The PDK used here is IHP SG13G2 with a modified .lib file: the timing, capacitance and power values were changed, while the .lef, .gds and wire RC files are unchanged. All results below are for the modified .lib, and differ from what the original PDK gives.

===== src/rtl/decompressor_stream_parser.sv =====
// LZRW1 stream front end: splits control-byte groups into literal/copy items
// and presents them one at a time to decompressor_top, paced by its busy flag.
module decompressor_stream_parser #(
  parameter int unsigned GROUP_SIZE  = 8,
  parameter int unsigned COUNT_WIDTH = 16
) (
  input  logic                   clock,
  input  logic                   reset,
  input  logic [7:0]             in_byte,
  input  logic                   in_valid,
  input  logic                   in_last,
  output logic                   in_ready,
  output logic [15:0]            data_out,
  output logic                   control_word_out,
  output logic                   data_out_valid,
  input  logic                   decompressor_busy,
  output logic                   done,
  output logic                   protocol_error,
  output logic [COUNT_WIDTH-1:0] item_count
);

  typedef enum logic [1:0] {
    S_CTRL,
    S_ITEM1,
    S_ITEM2,
    S_PRESENT
  } state_t;

  state_t                 state_q;
  logic [7:0]             ctrl_q;
  logic [2:0]             idx_q;
  logic [7:0]             hi_q;
  logic                   last_pending_q;
  logic [15:0]            data_q;
  logic                   cw_q;
  logic                   valid_q;
  logic                   done_q;
  logic                   perr_q;
  logic [COUNT_WIDTH-1:0] count_q;

  logic take;
  logic accept;
  logic is_copy;

  assign in_ready = !reset && (state_q != S_PRESENT);
  assign take     = in_valid && in_ready;
  assign accept   = valid_q && !decompressor_busy;
  // Item 0 uses the MSB of the control byte.
  assign is_copy  = ctrl_q[3'd7 - idx_q];

  always_ff @(posedge clock or posedge reset) begin
    if (reset) begin
      state_q        <= S_CTRL;
      ctrl_q         <= '0;
      idx_q          <= '0;
      hi_q           <= '0;
      last_pending_q <= 1'b0;
      data_q         <= '0;
      cw_q           <= 1'b0;
      valid_q        <= 1'b0;
      done_q         <= 1'b0;
      perr_q         <= 1'b0;
      count_q        <= '0;
    end else begin
      done_q <= 1'b0;
      unique case (state_q)
        S_CTRL: begin
          if (take) begin
            ctrl_q <= in_byte;
            idx_q  <= '0;
            if (in_last) done_q  <= 1'b1;
            else         state_q <= S_ITEM1;
          end
        end
        S_ITEM1: begin
          if (take) begin
            if (is_copy) begin
              // High byte is kept aside so a truncated copy never disturbs data_out.
              hi_q <= in_byte;
              if (in_last) begin
                perr_q  <= 1'b1;
                state_q <= S_CTRL;
              end else begin
                state_q <= S_ITEM2;
              end
            end else begin
              data_q         <= {8'h00, in_byte};
              cw_q           <= 1'b0;
              last_pending_q <= in_last;
              valid_q        <= 1'b1;
              state_q        <= S_PRESENT;
            end
          end
        end
        S_ITEM2: begin
          if (take) begin
            data_q         <= {hi_q, in_byte};
            cw_q           <= 1'b1;
            last_pending_q <= in_last;
            valid_q        <= 1'b1;
            state_q        <= S_PRESENT;
          end
        end
        S_PRESENT: begin
          if (accept) begin
            valid_q <= 1'b0;
            count_q <= count_q + COUNT_WIDTH'(1);
            if (last_pending_q) begin
              done_q  <= 1'b1;
              state_q <= S_CTRL;
            end else if (idx_q == 3'(GROUP_SIZE - 1)) begin
              state_q <= S_CTRL;
            end else begin
              idx_q   <= idx_q + 3'd1;
              state_q <= S_ITEM1;
            end
          end
        end
        default: state_q <= S_CTRL;
      endcase
    end
  end

  assign data_out         = data_q;
  assign control_word_out = cw_q;
  assign data_out_valid   = valid_q;
  assign done             = done_q;
  assign protocol_error   = perr_q;
  assign item_count       = count_q;

endmodule


===== config.mk =====
export PLATFORM = ihp-sg13g2
export DESIGN_NAME = decompressor_stream_parser
export DESIGN_NICKNAME = d
export VERILOG_FILES = /design/src/rtl/decompressor_stream_parser.sv
export SDC_FILE = /design/constraint.sdc
export NUM_CORES = 1
export LEC_CHECK = 0
export ABC_AREA = 1
export BUFFER_PORTS_ARGS = -buffer_cell sg13g2_buf_2
export CAP_MARGIN = 5
export CORE_ASPECT_RATIO = 1.1
export CORE_MARGIN = 20
export CORE_UTILIZATION = 61
export CTS_BUF_LIST = sg13g2_buf_8
export DETAILED_ROUTE_END_ITERATION = 12
export LIB_FILES = /design/modified/sg13g2_stdcell_typ_1p20V_25C.lib
export PLACE_DENSITY_LB_ADDON = 0.1
export SYNTH_ARGS = -nofsm -noshare
export SYNTH_HDL_FRONTEND = slang
export SYNTH_SLANG_ARGS = --single-unit

===== constraint.sdc =====
create_clock -name clock -period 2.9 [get_ports clock]
set_input_delay 0.58 -clock clock [delete_from_list [all_inputs] [get_ports clock]]
set_output_delay 0.58 -clock clock [all_outputs]
set_load 0.01 [all_outputs]

===== ihp-sg13g2_excerpts/config.mk =====
# Some lines of ihp-sg13g2/config.mk
# The design's config.mk overrides what is set with ?=.
export DONT_USE_CELLS += \
sg13g2_lgcp_1 \
sg13g2_sighold \
sg13g2_slgcp_1 \
sg13g2_dfrbp_2
export MIN_ROUTING_LAYER    ?= Metal2
export MAX_ROUTING_LAYER    ?= Metal5

===== ihp-sg13g2_excerpts/tech.lef =====
# Some lines of ihp-sg13g2/lef/sg13g2_tech.lef
LAYER Metal2
  TYPE ROUTING ;
  DIRECTION VERTICAL ;
  PITCH 0.48 ;
  WIDTH 0.20 ;
END Metal2
LAYER Metal3
  TYPE ROUTING ;
  DIRECTION HORIZONTAL ;
  PITCH 0.42 ;
  WIDTH 0.20 ;
END Metal3
LAYER Metal4
  TYPE ROUTING ;
  DIRECTION VERTICAL ;
  PITCH 0.48 ;
  WIDTH 0.20 ;
END Metal4
LAYER Metal5
  TYPE ROUTING ;
  DIRECTION HORIZONTAL ;
  PITCH 0.42 ;
  WIDTH 0.20 ;
END Metal5
# Some lines of ihp-sg13g2/lef/sg13g2_stdcell.lef
SITE CoreSite
  CLASS CORE ;
  SIZE 0.48 BY 3.78 ;
END CoreSite

===== ihp-sg13g2_excerpts/setRC.tcl =====
# Some lines of ihp-sg13g2/setRC.tcl
# kohm/um and pF/um, for estimates until the routed wires are extracted.
set_layer_rc -layer Metal2 -resistance 2.53519E-03 -capacitance 1.69121E-04
set_layer_rc -layer Metal3 -resistance 1.54329E-03 -capacitance 1.82832E-04
set_layer_rc -layer Metal4 -resistance 6.31424E-04 -capacitance 1.66454E-04
set_layer_rc -layer Metal5 -resistance 6.84051E-04 -capacitance 8.57431E-05
set_wire_rc -signal -resistance 2.07259E-03 -capacitance 1.73072E-04
set_wire_rc -clock -resistance 2.48603E-03 -capacitance 1.44812E-04

===== ihp-sg13g2_excerpts/modified/cells.lib =====
/* Modified .lib (not the original IHP SG13G2 values) */
/* Excerpt of the modified library that the flow read. Cells: for some kinds of gate, the type with
   the most total area after synthesis (run 1). It also covers part of the worst setup path after
   synthesis (run 1). Delay tables are given for some arcs of that path, cut to the rows and columns
   near its slews and loads. Further tables are examples, with their first few index points only.
   Other cells, attributes and tables are omitted. */
/* /design/modified/sg13g2_stdcell_typ_1p20V_25C.lib (modified) */
library (sg13g2_stdcell_typ_1p20V_25C) {
  delay_model : table_lookup;
  capacitive_load_unit (1,pf);
  leakage_power_unit : "1pW";
  time_unit : "1ns";
  voltage_unit : "1V";
  nom_voltage : 1.2;
  power_lut_template (POWER_7x7ds1) {
    variable_1 : input_transition_time;
    variable_2 : total_output_net_capacitance;
  }
  lu_table_template (TIMING_DELAY_7x7ds1) {
    variable_1 : input_net_transition;
    variable_2 : total_output_net_capacitance;
  }
  power_lut_template (passive_POWER_7x1ds1) {
    variable_1 : input_transition_time;
  }
  cell (sg13g2_a21oi_1) {
    area : 9.072;
    cell_leakage_power : 114.477;
    pin (Y) {
      direction : "output";
      function : "!((A1*A2)+B1)";
      max_capacitance : 0.3;
      timing () {
        related_pin : "A1";
        timing_sense : negative_unate;
        timing_type : combinational;
        cell_rise (TIMING_DELAY_7x7ds1) {
          index_1 ("0.0186, 0.0966, 0.174");
          index_2 ("0.001, 0.0234");
          values ( \
            "0.0347135, 0.13224", \
            "0.0537594, 0.15626", \
            "0.0641851, 0.176454" \
          );
        }
      }
    }
    pin (A1) {
      direction : "input";
      capacitance : 0.00418935;
    }
    pin (A2) {
      direction : "input";
      capacitance : 0.00423879;
    }
    pin (B1) {
      direction : "input";
      capacitance : 0.00400082;
    }
  }
  cell (sg13g2_buf_4) {
    area : 14.5152;
    pin (X) {
      direction : "output";
      function : "A";
      max_capacitance : 1.2;
      timing () {
        related_pin : "A";
        timing_sense : positive_unate;
        timing_type : combinational;
        cell_fall (TIMING_DELAY_7x7ds1) {
          index_1 ("0.0186, 0.0966");
          index_2 ("0.001, 0.0936, 0.156");
          values ( \
            "0.0537024, 0.108916, 0.139371", \
            "0.0858668, 0.141947, 0.172537" \
          );
        }
      }
    }
    pin (A) {
      direction : "input";
      capacitance : 0.00366513;
    }
  }
  cell (sg13g2_buf_8) {
    area : 23.5872;
    cell_leakage_power : 658.056;
    pin (X) {
      direction : "output";
      function : "A";
      max_capacitance : 2.4;
    }
    pin (A) {
      direction : "input";
      capacitance : 0.00848012;
    }
  }
  cell (sg13g2_dfrbpq_1) {
    area : 48.9888;
    cell_leakage_power : 484.99;
    pin (Q) {
      direction : "output";
      function : "IQ";
      max_capacitance : 0.3;
      timing () {
        related_pin : "CLK";
        timing_sense : non_unate;
        timing_type : rising_edge;
        cell_rise (TIMING_DELAY_7x7ds1) {
          index_1 ("0.0186, 0.0966, 0.174");
          index_2 ("0.001, 0.0234");
          values ( \
            "0.203206, 0.288023", \
            "0.252048, 0.337613", \
            "0.285418, 0.370825" \
          );
        }
      }
    }
    pin (CLK) {
      direction : "input";
      capacitance : 0.0034344;
      internal_power () {
        rise_power (passive_POWER_7x1ds1) {
          index_1 ("0.0186, 0.0966, 0.174");
          values ( \
            "0.0130352, 0.0125794, 0.0126105" \
          );
        }
      }
    }
    pin (D) {
      direction : "input";
      capacitance : 0.00176033;
    }
    pin (RESET_B) {
      direction : "input";
      capacitance : 0.00630746;
    }
    ff (IQ,IQN) {
      clear : "RESET_B'";
      clocked_on : "CLK";
      next_state : "D";
    }
  }
  cell (sg13g2_inv_1) {
    area : 5.4432;
    cell_leakage_power : 44.1022;
    pin (Y) {
      direction : "output";
      function : "!(A)";
      max_capacitance : 0.3;
      timing () {
        related_pin : "A";
        timing_sense : negative_unate;
        timing_type : combinational;
        cell_rise (TIMING_DELAY_7x7ds1) {
          index_1 ("0.0186, 0.0966");
          index_2 ("0.001, 0.0234, 0.039");
          values ( \
            "0.0183026, 0.0755582, 0.114042", \
            "0.0354517, 0.113367, 0.153384" \
          );
        }
      }
    }
    pin (A) {
      direction : "input";
      capacitance : 0.00372769;
    }
  }
  cell (sg13g2_nand2_1) {
    area : 7.2576;
    cell_leakage_power : 98.3072;
    pin (Y) {
      direction : "output";
      function : "!(A*B)";
      max_capacitance : 0.3;
      internal_power () {
        related_pin : "B";
        rise_power (POWER_7x7ds1) {
          index_1 ("0.0186, 0.0966");
          index_2 ("0.001, 0.0234");
          values ( \
            "0.00253196, 0.00272346", \
            "0.00233394, 0.00254677" \
          );
        }
      }
    }
    pin (A) {
      direction : "input";
      capacitance : 0.00285707;
    }
    pin (B) {
      direction : "input";
      capacitance : 0.00294834;
    }
  }
  cell (sg13g2_nand2_2) {
    area : 10.8864;
    pin (Y) {
      direction : "output";
      function : "!(A*B)";
      max_capacitance : 0.6;
      timing () {
        related_pin : "A";
        timing_sense : negative_unate;
        timing_type : combinational;
        cell_fall (TIMING_DELAY_7x7ds1) {
          index_1 ("0.0966, 0.174, 0.3294");
          index_2 ("0.001, 0.0468");
          values ( \
            "0.0437978, 0.152897", \
            "0.0544135, 0.185259", \
            "0.0687019, 0.236175" \
          );
        }
      }
    }
    pin (A) {
      direction : "input";
      capacitance : 0.0055357;
    }
    pin (B) {
      direction : "input";
      capacitance : 0.005656;
    }
  }
  cell (sg13g2_nor2_2) {
    area : 10.8864;
    pin (Y) {
      direction : "output";
      function : "!(A+B)";
      max_capacitance : 0.3;
      timing () {
        related_pin : "A";
        timing_sense : negative_unate;
        timing_type : combinational;
        cell_rise (TIMING_DELAY_7x7ds1) {
          index_1 ("0.0186, 0.0966, 0.174");
          index_2 ("0.001, 0.0234");
          values ( \
            "0.0531827, 0.143374", \
            "0.0846829, 0.184812", \
            "0.100697, 0.216986" \
          );
        }
      }
    }
    pin (A) {
      direction : "input";
      capacitance : 0.00678988;
    }
    pin (B) {
      direction : "input";
      capacitance : 0.00655705;
    }
  }
  cell (sg13g2_nor2b_1) {
    area : 9.072;
    cell_leakage_power : 121.14;
    pin (Y) {
      direction : "output";
      function : "!(A+!B_N)";
      max_capacitance : 0.3;
    }
    pin (A) {
      direction : "input";
      capacitance : 0.00342047;
    }
    pin (B_N) {
      direction : "input";
      capacitance : 0.00265114;
    }
  }
  cell (sg13g2_o21ai_1) {
    area : 9.072;
    cell_leakage_power : 150.702;
    pin (Y) {
      direction : "output";
      function : "!((A1+A2)*B1)";
      max_capacitance : 0.3;
      timing () {
        related_pin : "A2";
        timing_sense : negative_unate;
        timing_type : combinational;
        cell_rise (TIMING_DELAY_7x7ds1) {
          index_1 ("0.0186, 0.0966");
          index_2 ("0.001, 0.0234");
          values ( \
            "0.0637473, 0.235837", \
            "0.0958082, 0.274671" \
          );
        }
      }
      internal_power () {
        related_pin : "B1";
        rise_power (POWER_7x7ds1) {
          index_1 ("0.0186, 0.0966, 0.174");
          index_2 ("0.001, 0.0234, 0.039");
          values ( \
            "0.00258921, 0.00337439, 0.00336273", \
            "0.00235473, 0.00301353, 0.00307311", \
            "0.00258143, 0.00279237, 0.00300084" \
          );
        }
      }
    }
    pin (A1) {
      direction : "input";
      capacitance : 0.00384357;
    }
    pin (A2) {
      direction : "input";
      capacitance : 0.00380828;
    }
    pin (B1) {
      direction : "input";
      capacitance : 0.00365898;
    }
  }
  cell (sg13g2_xnor2_1) {
    area : 14.5152;
    cell_leakage_power : 233.72;
    pin (Y) {
      direction : "output";
      function : "!(A^B)";
      max_capacitance : 0.3;
      timing () {
        related_pin : "A";
        timing_sense : non_unate;
        timing_type : combinational;
        cell_rise (TIMING_DELAY_7x7ds1) {
          index_1 ("0.0186, 0.0966, 0.174");
          index_2 ("0.001, 0.0234, 0.039");
          values ( \
            "0.0587478, 0.201328, 0.298455", \
            "0.0884928, 0.23607, 0.333589", \
            "0.106971, 0.266076, 0.364438" \
          );
        }
      }
    }
    pin (A) {
      direction : "input";
      capacitance : 0.00742076;
    }
    pin (B) {
      direction : "input";
      capacitance : 0.00671657;
    }
  }
}

The following results are with the modified .lib, not the original.
### Use of the excerpt's cells after synthesis (run 1)

Instances and area
* dfrbpq_1: number 58, total area 2841.4 um2
* nand2_1: number 52, total area 377.4 um2
* o21ai_1: number 33, total area 299.4 um2
* inv_1: number 36, total area 196.0 um2
* xnor2_1: number 10, total area 145.2 um2
* a21oi_1: number 12, total area 108.9 um2
* nor2b_1: number 9, total area 81.6 um2
* nand2_2: number 6, total area 65.3 um2
* buf_8: number 2, total area 47.2 um2
* buf_4: number 2, total area 29.0 um2
* nor2_2: number 2, total area 21.8 um2
* types not in the excerpt (11): number 44, total area 440.9 um2
* total: number 266, total area 4653.9 um2

### Cell delays on the worst setup path before layout (run 1)

No wires, ideal clock.

* kind: input-to-reg
* input arrival: 0.5800 ns

Arc by arc
* nor2_2: arc A to Y, transitions fall to rise, slew at the input 0.0000 ns, load capacitance 0.0156 pF, cell delay 0.1030 ns
* nand2_2: arc A to Y, transitions rise to fall, slew at the input 0.1111 ns, load capacitance 0.0104 pF, cell delay 0.0690 ns
* inv_1: arc A to Y, transitions fall to rise, slew at the input 0.0525 ns, load capacitance 0.0147 pF, cell delay 0.0663 ns
* nand4_1: arc D to Y, transitions rise to fall, slew at the input 0.0641 ns, load capacitance 0.0035 pF, cell delay 0.1064 ns
* buf_4: arc A to X, transitions fall to fall, slew at the input 0.0779 ns, load capacitance 0.0232 pF, cell delay 0.0916 ns
* buf_4: arc A to X, transitions fall to fall, slew at the input 0.0295 ns, load capacitance 0.0352 pF, cell delay 0.0786 ns
* o21ai_1: arc A2 to Y, transitions fall to rise, slew at the input 0.0357 ns, load capacitance 0.0018 pF, cell delay 0.0766 ns

* arrival time: 1.1714 ns
* required time: 2.7318 ns
* setup slack: 1.5603 ns

The following results are with the modified .lib, not the original.
==> impl_metrics.tcl, run 1 <==
set metrics [dict create \
    outcome "finished, violations left" \
    violations "fanout limit" \
    wl_mm 7.80 \
    cts.path.max_buffers 2 \
    synthDistinctLibCells 22 \
    root_buffer "buf_8" \
    grt_pass1_wl_mm 12.3 \
    wire_per_inst_um 22.3 \
    grt_overflow 0 \
    portBuffers 49 \
    core_um2 7220 \
    synth_nets 279 \
    numCtsBuffers 17 \
    synth-warning-count 1 \
    pin_count 50 \
    fin_util_pct 77.1 \
    switching_share_pct 21.0 \
    setup_ws_ps 1330 \
    tns_ps 0 \
    nets 358 \
    power.internal_mw 2.39 \
    crit_required_ps 2900 \
    synth_seq_cells 58 \
    p_leak_nw 173 \
    dp_worst_setup_slack_ps 1230 \
    holdWs_ps 349 \
    setup_viol 0 \
    fin_skew_ps 3.03 \
    start_util_pct 64.5 \
    hold_violations 0 \
    grtUsageTotal_pct 7.05 \
    antenna_found_initial 0 \
    fmax_mhz 638 \
    syn_area_um2 4650 \
    gp_congestion 0.535 \
    antennaDiodeCount 0 \
    tightest_slew_ps 329 \
    slew_headroom_pct 86.9 \
    drt_iter0_markers 111 \
    crit_type "reg2reg" \
    first_pass_iters 4 \
    synthCells 266 \
    fin_area_um2 5560 \
    cts_hold_buf 0 \
    drc 0 \
    p_comb_share_pct 17.7 \
    clkPwrFrac_pct 21.5 \
    drv_slew 0 \
    seq_area_frac_synth_pct 61.1 \
    yosys.area.top_type "dfrbpq_1" \
    htreeDepth 4 \
    chipHeight_um 132 \
    grt_pass1_vias 1962 \
    worstPathCellList "nand2_1 > inv_1 > a21oi_1 > nand3_1 > nand2_1 > inv_1 > nand4_1 > buf_1 > o21ai_1" \
    cts.repair.resized 0 \
    drive_gt1_share_pct 22.6 \
    startpoint_type "flip-flop" \
    nWellTaps 0 \
    area_delta_synth_final_pct 19.6 \
    synth.avg_cell_area_um2 17.5 \
    post-route-period-util_pct 54.0 \
    postRouteAntennaNets 0 \
    rsz0062_at_grt "no" \
    cpPeakStageDelay_ps 320 \
    hp-class "reg2reg" \
    clkLatencyLatePin_ps 190 \
    cts_sinks 58 \
    synth_area_leaders "dfrbpq_1 (61%), nand2_1 (8.1%), o21ai_1 (6.4%)" \
    critPathMaxFanout 8 \
    p_seq_share_pct 60.8 \
    setup.worst_path.end_class "flip-flop" \
    p_sw_mw 0.634 \
    grt_max_degree 17 \
    synth_top_area_share_pct 61.1 \
    vias 1943 \
    rows 23 \
    cap_violations 0 \
    hpwl_mm 5.92 \
    power_density_nw_per_um2 543 \
    arrival_ps 1570 \
    postCtsSetupBuffers 0 \
    die_area_um2 16200 \
    viasPerCell 5.57 \
    place_area_um2 5130 \
    crit_slowest_cell "dfrbpq_1" \
    clkSlewWorstSetupHoldPaths_ps 20 \
    cts_tree "done" \
    min_period_ps 1570 \
    die_width_um 123 \
    drv_fanout 1 \
    ir_drop_uv 5150 \
]
[worst max-delay path: cells and delay by family, from the launching register on]
family	cells	cell delay, ps
AO/OA/AOI/OAI	2	190
buffers and inverters	3	330
flip-flops	1	320
AND/OR/NAND/NOR	4	550
[layer usage]
layer	vias up	routed length, um	track usage (%)
Metal3	33	3360	10.8
Metal4	0	190	0.0872
Metal2	842	4250	18.3
Metal1	1068	-	-
Metal5	-	0	0
[metrics by stage]
step | total power [mW] | instances
floorplan | 2.20 | 266
global placement | 2.37 | 326
detailed placement | 2.39 | 326
CTS | 3.05 | 349
global route | 3.15 | 349
finish | 3.02 | 349
[layout by cell type, fill, tap and decap left out, types with 4 or more instances in the layout]
cell	count
a21o_1	8
a21oi_1	12
buf_1	16
buf_2	50
buf_8	17
dfrbpq_1	58
inv_1	42
nand2_1	52
nand2_2	6
nand2b_1	6
nand3_1	15
nand4_1	4
nor2b_1	9
o21ai_1	33
xnor2_1	10
[synth_stat cells]
cell	number
nand2_2	6
nand3b_1	1
nand2_1	52
a21oi_1	12
inv_2	3
xnor2_1	10
dfrbpq_1	58
inv_4	1
inv_1	36
a21o_1	8
nand4_1	4
o21ai_1	33
xor2_1	2
buf_2	1
nor2_2	2
buf_4	2
buf_1	1
nand3_1	15
nor2b_1	9
nor2_1	2
nand2b_1	6
buf_8	2
[final cells by class]
class                           instances  area [um2]
Fill cell                             295        1650
Clock inverter                          6        32.7
Sequential cell                        58        2840
Timing Repair Buffer                   66         570
Multi-Input combinational cell        162        1490
Inverter                               40         229
Clock buffer                           17         401
[power by group through the flow]
stage / clock [mW] / combinational [mW] / sequential (mW)
2_1_floorplan: 0 / 0.348 / 1.85
3_3_place_gp: 0 / 0.527 / 1.85
3_5_place_dp: 0 / 0.539 / 1.85
4_1_cts: 0.659 / 0.545 / 1.84
5_1_grt: 0.692 / 0.595 / 1.86
6_report: 0.651 / 0.535 / 1.84
[state kept, by name, indices dropped and copies added, names as in the netlist]
register          count
control_word_out      1
ctrl_q                8
data_out             16
data_out_valid        1
done                  1
hi_q                  8
idx_q                 3
item_count           16
last_pending_q        1
protocol_error        1
state_q               2
[cells by family after synthesis]
group | Yosys count | synth area share, %
simple gates | 97 | 17.3
flops | 58 | 61.1
compound gates | 53 | 11.0
buf+inv | 46 | 6.90
xor+xnor | 12 | 3.74
[worst paths after layout]
kind | slack [ps] | from | depth (start not counted) | to
worst max-delay path | 1330 | idx_q[1]$_DFFE_PP0P_ | 9 | hi_q[3]$_DFFE_PP0P_
worst min-delay path | 350 | control_word_out$_DFFE_PP0P_ | 2 | control_word_out$_DFFE_PP0P_
worst max register to register | 1330 | idx_q[1]$_DFFE_PP0P_ | 9 | hi_q[3]$_DFFE_PP0P_
worst min register to register | 350 | control_word_out$_DFFE_PP0P_ | 2 | control_word_out$_DFFE_PP0P_
max in group asynchronous | 1460 | reset | 5 | data_out[10]$_DFFE_PP0P_
min in group asynchronous | 810 | reset | 2 | item_count[2]$_DFFE_PP0P_
Power figures use the tool's default switching activity.
==> run 2, diff against run 1 <==
CORE_UTILIZATION = 56   (was 61)
clock period = 1.6 ns   (was 2.9 ns; I/O delays follow)
The following results are with the modified .lib, not the original.
==> impl_metrics.tcl, run 2 (synthesized netlist as in run 1, its figures left out) <==
set metrics [dict create \
    outcome "finished, violations left" \
    nWellTaps 0 \
    tightest_slew_ps 229 \
    grt_overflow 0 \
    antennaDiodeCount 0 \
    cpPeakStageDelay_ps 300 \
    layout_common_cells "dfrbpq_1 (58), buf_2 (53), nand2_1 (52)" \
    min_period_ps 1360 \
    wire_per_inst_um 21.8 \
    start_util_pct 59.4 \
    cp_common_cell "nand2_1" \
    violations "fanout limit" \
    crit_slowest_cell "dfrbpq_1" \
    p_leak_nw 218 \
    fill_cells 362 \
    core_um2 7840 \
    ir_drop_uv 6420 \
    viasPerCell 5.58 \
    grt_pass1_vias 2000 \
    first_pass_iters 4 \
    drive_gt1_share_pct 24.0 \
    grt_pass1_wl_mm 12.1 \
    slew_headroom_pct 90.9 \
    portBuffers 49 \
    post-route-period-util_pct 84.9 \
    cts.path.max_buffers 2 \
    fin_util_pct 71.9 \
    critPathMaxFanout 8 \
    grtUsageTotal_pct 6.65 \
    crit_required_ps 1610 \
    multi_input_area_um2 1490 \
    regArea_um2 2840 \
    drv_slew 0 \
    crit_type "reg2reg" \
    cts.repair.resized 0 \
    cap_violations 0 \
    postCtsSetupBuffers 0 \
    clkSlewWorstSetupHoldPaths_ps 20 \
    worstPathCellList "nand2_1 > inv_1 > a21oi_1 > nand3_1 > nand2_1 > inv_1 > nand2b_1 > nand2_2 > buf_8 > buf_2 > nand2_1 > o21ai_1" \
    root_buffer "buf_8" \
    hpwl_mm 6.03 \
    vias 1977 \
    power_density_nw_per_um2 974 \
    rsz0062_at_grt "no" \
    arrival_ps 1370 \
    nets 363 \
    drc 0 \
    numCtsBuffers 17 \
    drt_iter0_markers 139 \
    cts_sinks 58 \
    setup.worst_path.end_class "flip-flop" \
    cts_tree "done" \
    postRouteAntennaNets 0 \
    clkLatencyLatePin_ps 190 \
    grt_max_degree 17 \
    cts_hold_buf 0 \
    wl_mm 7.70 \
    gp_congestion 0.532 \
    hp-class "reg2reg" \
    htreeDepth 4 \
    tns_ps 0 \
    fmax_mhz 736 \
    fin_skew_ps 2.91 \
    die_area_um2 17200 \
    rows 24 \
    setup_viol 0 \
    die_width_um 127 \
    pin_count 50 \
    final_common_cell "dfrbpq_1" \
    antenna_found_initial 0 \
    hold_violations 0 \
    chipHeight_um 136 \
    startpoint_type "flip-flop" \
    drv_fanout 1 \
    area_delta_synth_final_pct 21.0 \
]
==> run 2: changes by cell type in the layout (fill, tap and decap cells not counted), sizes merged <==
| cell | delta |
|---|---|
| buf | +5 |
==> run 2: worst paths after layout <==
check / start / to / slack (ps) / cells after the start
setup reg to reg: idx_q[1]$_DFFE_PP0P_ / data_out[0]$_DFFE_PP0P_ / 240 / 12
setup / recovery: idx_q[1]$_DFFE_PP0P_ / data_out[0]$_DFFE_PP0P_ / 240 / 12
max in group asynchronous: reset / ctrl_q[0]$_DFFE_PP0P_ / 770 / 4
hold reg to reg: control_word_out$_DFFE_PP0P_ / control_word_out$_DFFE_PP0P_ / 350 / 2
min in group asynchronous: reset / idx_q[2]$_DFFE_PP0P_ / 400 / 2
hold / removal: control_word_out$_DFFE_PP0P_ / control_word_out$_DFFE_PP0P_ / 350 / 2
==> run 2: layout make-up <==
type | count | area share [%]
Clock buffer | 17 | 7.12
Clock inverter | 6 | 0.580
Inverter | 40 | 4.09
Multi-Input combinational cell | 162 | 26.5
Sequential cell | 58 | 50.5
Timing Repair Buffer | 71 | 11.3
==> run 2: stage by stage <==
stage          total power, mW  worst slack [ps]  instances  area [um2]  hold slack [ps]
3_5_place_dp              4.34               168        328        5170              339
5_1_grt                   5.72              57.8        354        5630              365
6_report                  5.49               242        354        5630              346
4_1_cts                   5.53               178        351        5600              348
3_3_place_gp              4.31               275        328        5170              336
2_1_floorplan             3.98               429        266        4660              331
==> run 2: metal layers <==
metal / vias to the layer above / wire length (um) / GRT usage, % / part of all wire [%]
Metal1: 1074 / - / - / -
Metal2: 876 / 4150 / 17.3 / 54
Metal3: 27 / 3410 / 10.2 / 44
Metal4: 0 / 139 / 0 / 1.8
Metal5: - / 0 / 0 / 0
==> run 2: worst max-delay path, delay by kind of cell, from the launching register on <==
kind,cells,cell delay (ps)
DFF,1,300
buffers and inverters,4,320
and+or+nand+nor,6,480
AOI/OAI and AO/OA,2,90
==> run 2: power by group <==
part | switching (mW) | internal, mW
clock network | 0.450 | 0.726
registers | 0.204 | 3.12
logic | 0.487 | 0.498
total | 1.14 | 4.35
==> run 3, diff against run 2 <==
ABC_AREA = 0   (was 1)
CORE_UTILIZATION = 57   (was 56)
clock period = 1.3 ns   (was 1.6 ns; I/O delays follow)
The following results are with the modified .lib, not the original.
==> impl_metrics.tcl, run 3 <==
set metrics [dict create \
    arrival_ps 1290 \
    postRouteAntennaNets 0 \
    fmax_mhz 796 \
    power_density_nw_per_um2 1200 \
    synth_top_area_share_pct 57.2 \
    hp-start "in_byte[2]" \
    final_common_cell "buf_2" \
    nets 374 \
    syn_area_um2 4960 \
    synthTopCellsByCount "dfrbpq_1 (58), mux2_1 (22), nor3_1 (21)" \
    critPathMaxFanout 5 \
    ir_drop_uv 11100 \
    synth_top_flop_cell "dfrbpq_1" \
    cts.path.max_buffers 2 \
    rsz0062_at_grt "yes" \
    clkPwrFrac_pct 20.3 \
    grt_pass1_vias 2228 \
    grt_pass1_wl_mm 14.5 \
    synth-warning-count 1 \
    cts_sinks 58 \
    grt_max_degree 17 \
    die_area_um2 17800 \
    drv_fanout 1 \
    grt_overflow 0 \
    crit_type "reg2reg" \
    start_util_pct 59.2 \
    outcome "finished, violations left" \
    synthCells 254 \
    hpwl_mm 7.03 \
    wl_mm 9.18 \
    clkLatencyLatePin_ps 190 \
    htreeDepth 4 \
    vias 2199 \
    portBuffers 49 \
    p_leak_nw 228 \
    startpoint_type "flip-flop" \
    layout_common_cells "buf_2 (62), dfrbpq_1 (53), buf_1 (36)" \
    root_buffer "buf_8" \
    violations "fanout limit" \
    r2r_start "data_out_valid$_DFFE_PP0P_" \
    slew_headroom_pct 92.3 \
    synth_area_leaders "dfrbpq_1 (57%), mux2_1 (8.0%), nor3_1 (3.8%)" \
    drc 0 \
    tightest_slew_ps 194 \
    gp_congestion 0.487 \
    synth_nets 267 \
    setup_ws_ps 43.2 \
    synthDistinctLibCells 29 \
    antennaDiodeCount 0 \
    rr_worst_depth 6 \
    crit_required_ps 1330 \
    cts_tree "done" \
    min_period_ps 1260 \
    core_um2 8390 \
    drive_gt1_share_pct 25.4 \
    die_width_um 129 \
    power.internal_mw 5.72 \
    synth.avg_cell_area_um2 19.5 \
    holdWs_ps 262 \
    hold_violations 0 \
    viasPerCell 5.88 \
    rows 25 \
    p_seq_share_pct 54.6 \
    r2r_end "item_count[14]$_DFFE_PP0P_" \
    dp_worst_setup_slack_ps -21.0 \
    numCtsBuffers 17 \
    hold_path_end "data_out[2]$_DFFE_PP0P_" \
    hold-path-cell-count 2 \
    nWellTaps 0 \
    place_area_um2 5750 \
    fin_skew_ps 12.5 \
    switching_share_pct 24.0 \
    clkSlewWorstSetupHoldPaths_ps 20 \
    fin_area_um2 6250 \
    cts_hold_buf 0 \
    p_total_mw 7.52 \
    setup_viol 0 \
    setup.worst_path.end_class "flip-flop" \
    yosysMostFrequentCell "dfrbpq_1" \
    seq_area_frac_synth_pct 57.2 \
    p_sw_mw 1.80 \
    pin_count 50 \
    critPathLaunch "data_out_valid$_DFFE_PP0P_" \
    post-route-period-util_pct 96.7 \
    wire_per_inst_um 24.5 \
    drv_slew 0 \
    cap_violations 0 \
    hp-class "in2reg" \
    antenna_found_initial 0 \
    yosys.area.top_type "dfrbpq_1" \
    drt_iter0_markers 123 \
    chipHeight_um 138 \
    synth_seq_cells 58 \
    area_delta_synth_final_pct 26.0 \
    first_pass_iters 4 \
    p_comb_share_pct 25.0 \
    grtUsageTotal_pct 7.42 \
    r2r_setup_slack_ps 40 \
]
run 3: changes by cell type after synthesis, sizes merged, moves of 7 or more:
| cell | delta |
|---|---|
| buf | +7 |
| inv | -32 |
| mux2 | +22 |
| nand2 | -46 |
| nand3 | -12 |
| nor2 | +16 |
| nor3 | +21 |
| o21ai | -13 |
run 3: critical path, stage by stage, from the launching register on:
cell	delay, ps
dfrbpq_2	260
nand2b_1	100
nor4_2	180
buf_2	120
and3_2	180
nand4_1	140
xnor2_1	130
run 3: stage by stage:
step	instances	utilization [%]	setup TNS, ps
floorplan	254	-	-34.6
global placement	342	68.5	-14.0
detailed placement	342	68.5	-40.1
CTS	374	74.2	0
global route	374	74.5	-298
finish	374	74.5	0
run 3: cells by family (layout without fill, tap and decap cells):
kind of cell / after synthesis / after routing / synth area share, %
flip-flops: 58 / 58 / 57.2
AND/OR/NAND/NOR: 90 / 90 / 16.3
buffers and inverters: 21 / 141 / 3.18
XOR/XNOR: 16 / 16 / 4.68
AO/OA/AOI/OAI: 45 / 45 / 9.06
multiplexers: 24 / 24 / 9.58
run 3: cell type report:
cell class              instances  area, um2
fillers                       353       2140
clock inverters                15       81.6
flip-flops and latches         58       2850
repair buffers                101        894
clock buffers                  17        401
inverters                       8       47.2
multi-input cells             175       1980
run 3: worst max-delay path by stage:
stage	slack, ps	endpoint
finish	40	item_count[14]$_DFFE_PP0P_
global route	-80	item_count[14]$_DFFE_PP0P_
CTS	30	data_out[7]$_DFFE_PP0P_
detailed placement	-20	item_count[11]$_DFFE_PP0P_
global placement	-9	item_count[11]$_DFFE_PP0P_
floorplan	-30	item_count[14]$_DFFE_PP0P_
run 3: power groups by stage:
stage / logic [mW] / clock network, mW / registers, mW
floorplan: 1.21 / 0 / 4.13
global placement: 1.82 / 0 / 4.12
detailed placement: 1.86 / 0 / 4.13
CTS: 1.87 / 1.55 / 4.11
global route: 2.05 / 1.62 / 4.16
finish: 1.88 / 1.53 / 4.11
run 3: layer usage:
metal,track usage [%],vias to the layer above,wire length (um)
Metal3,11.2,58,3870
Metal4,0,0,235
Metal1,-,1169,-
Metal5,0,-,0
Metal2,19.2,972,5080
run 3: timing repair:
action / 4_1_cts / 5_1_grt
setup endpoints to repair: 0 / 25
resized for setup: 0 / 9
endpoints found under the hold margin: 0 / 0
setup buffers: 0 / 0
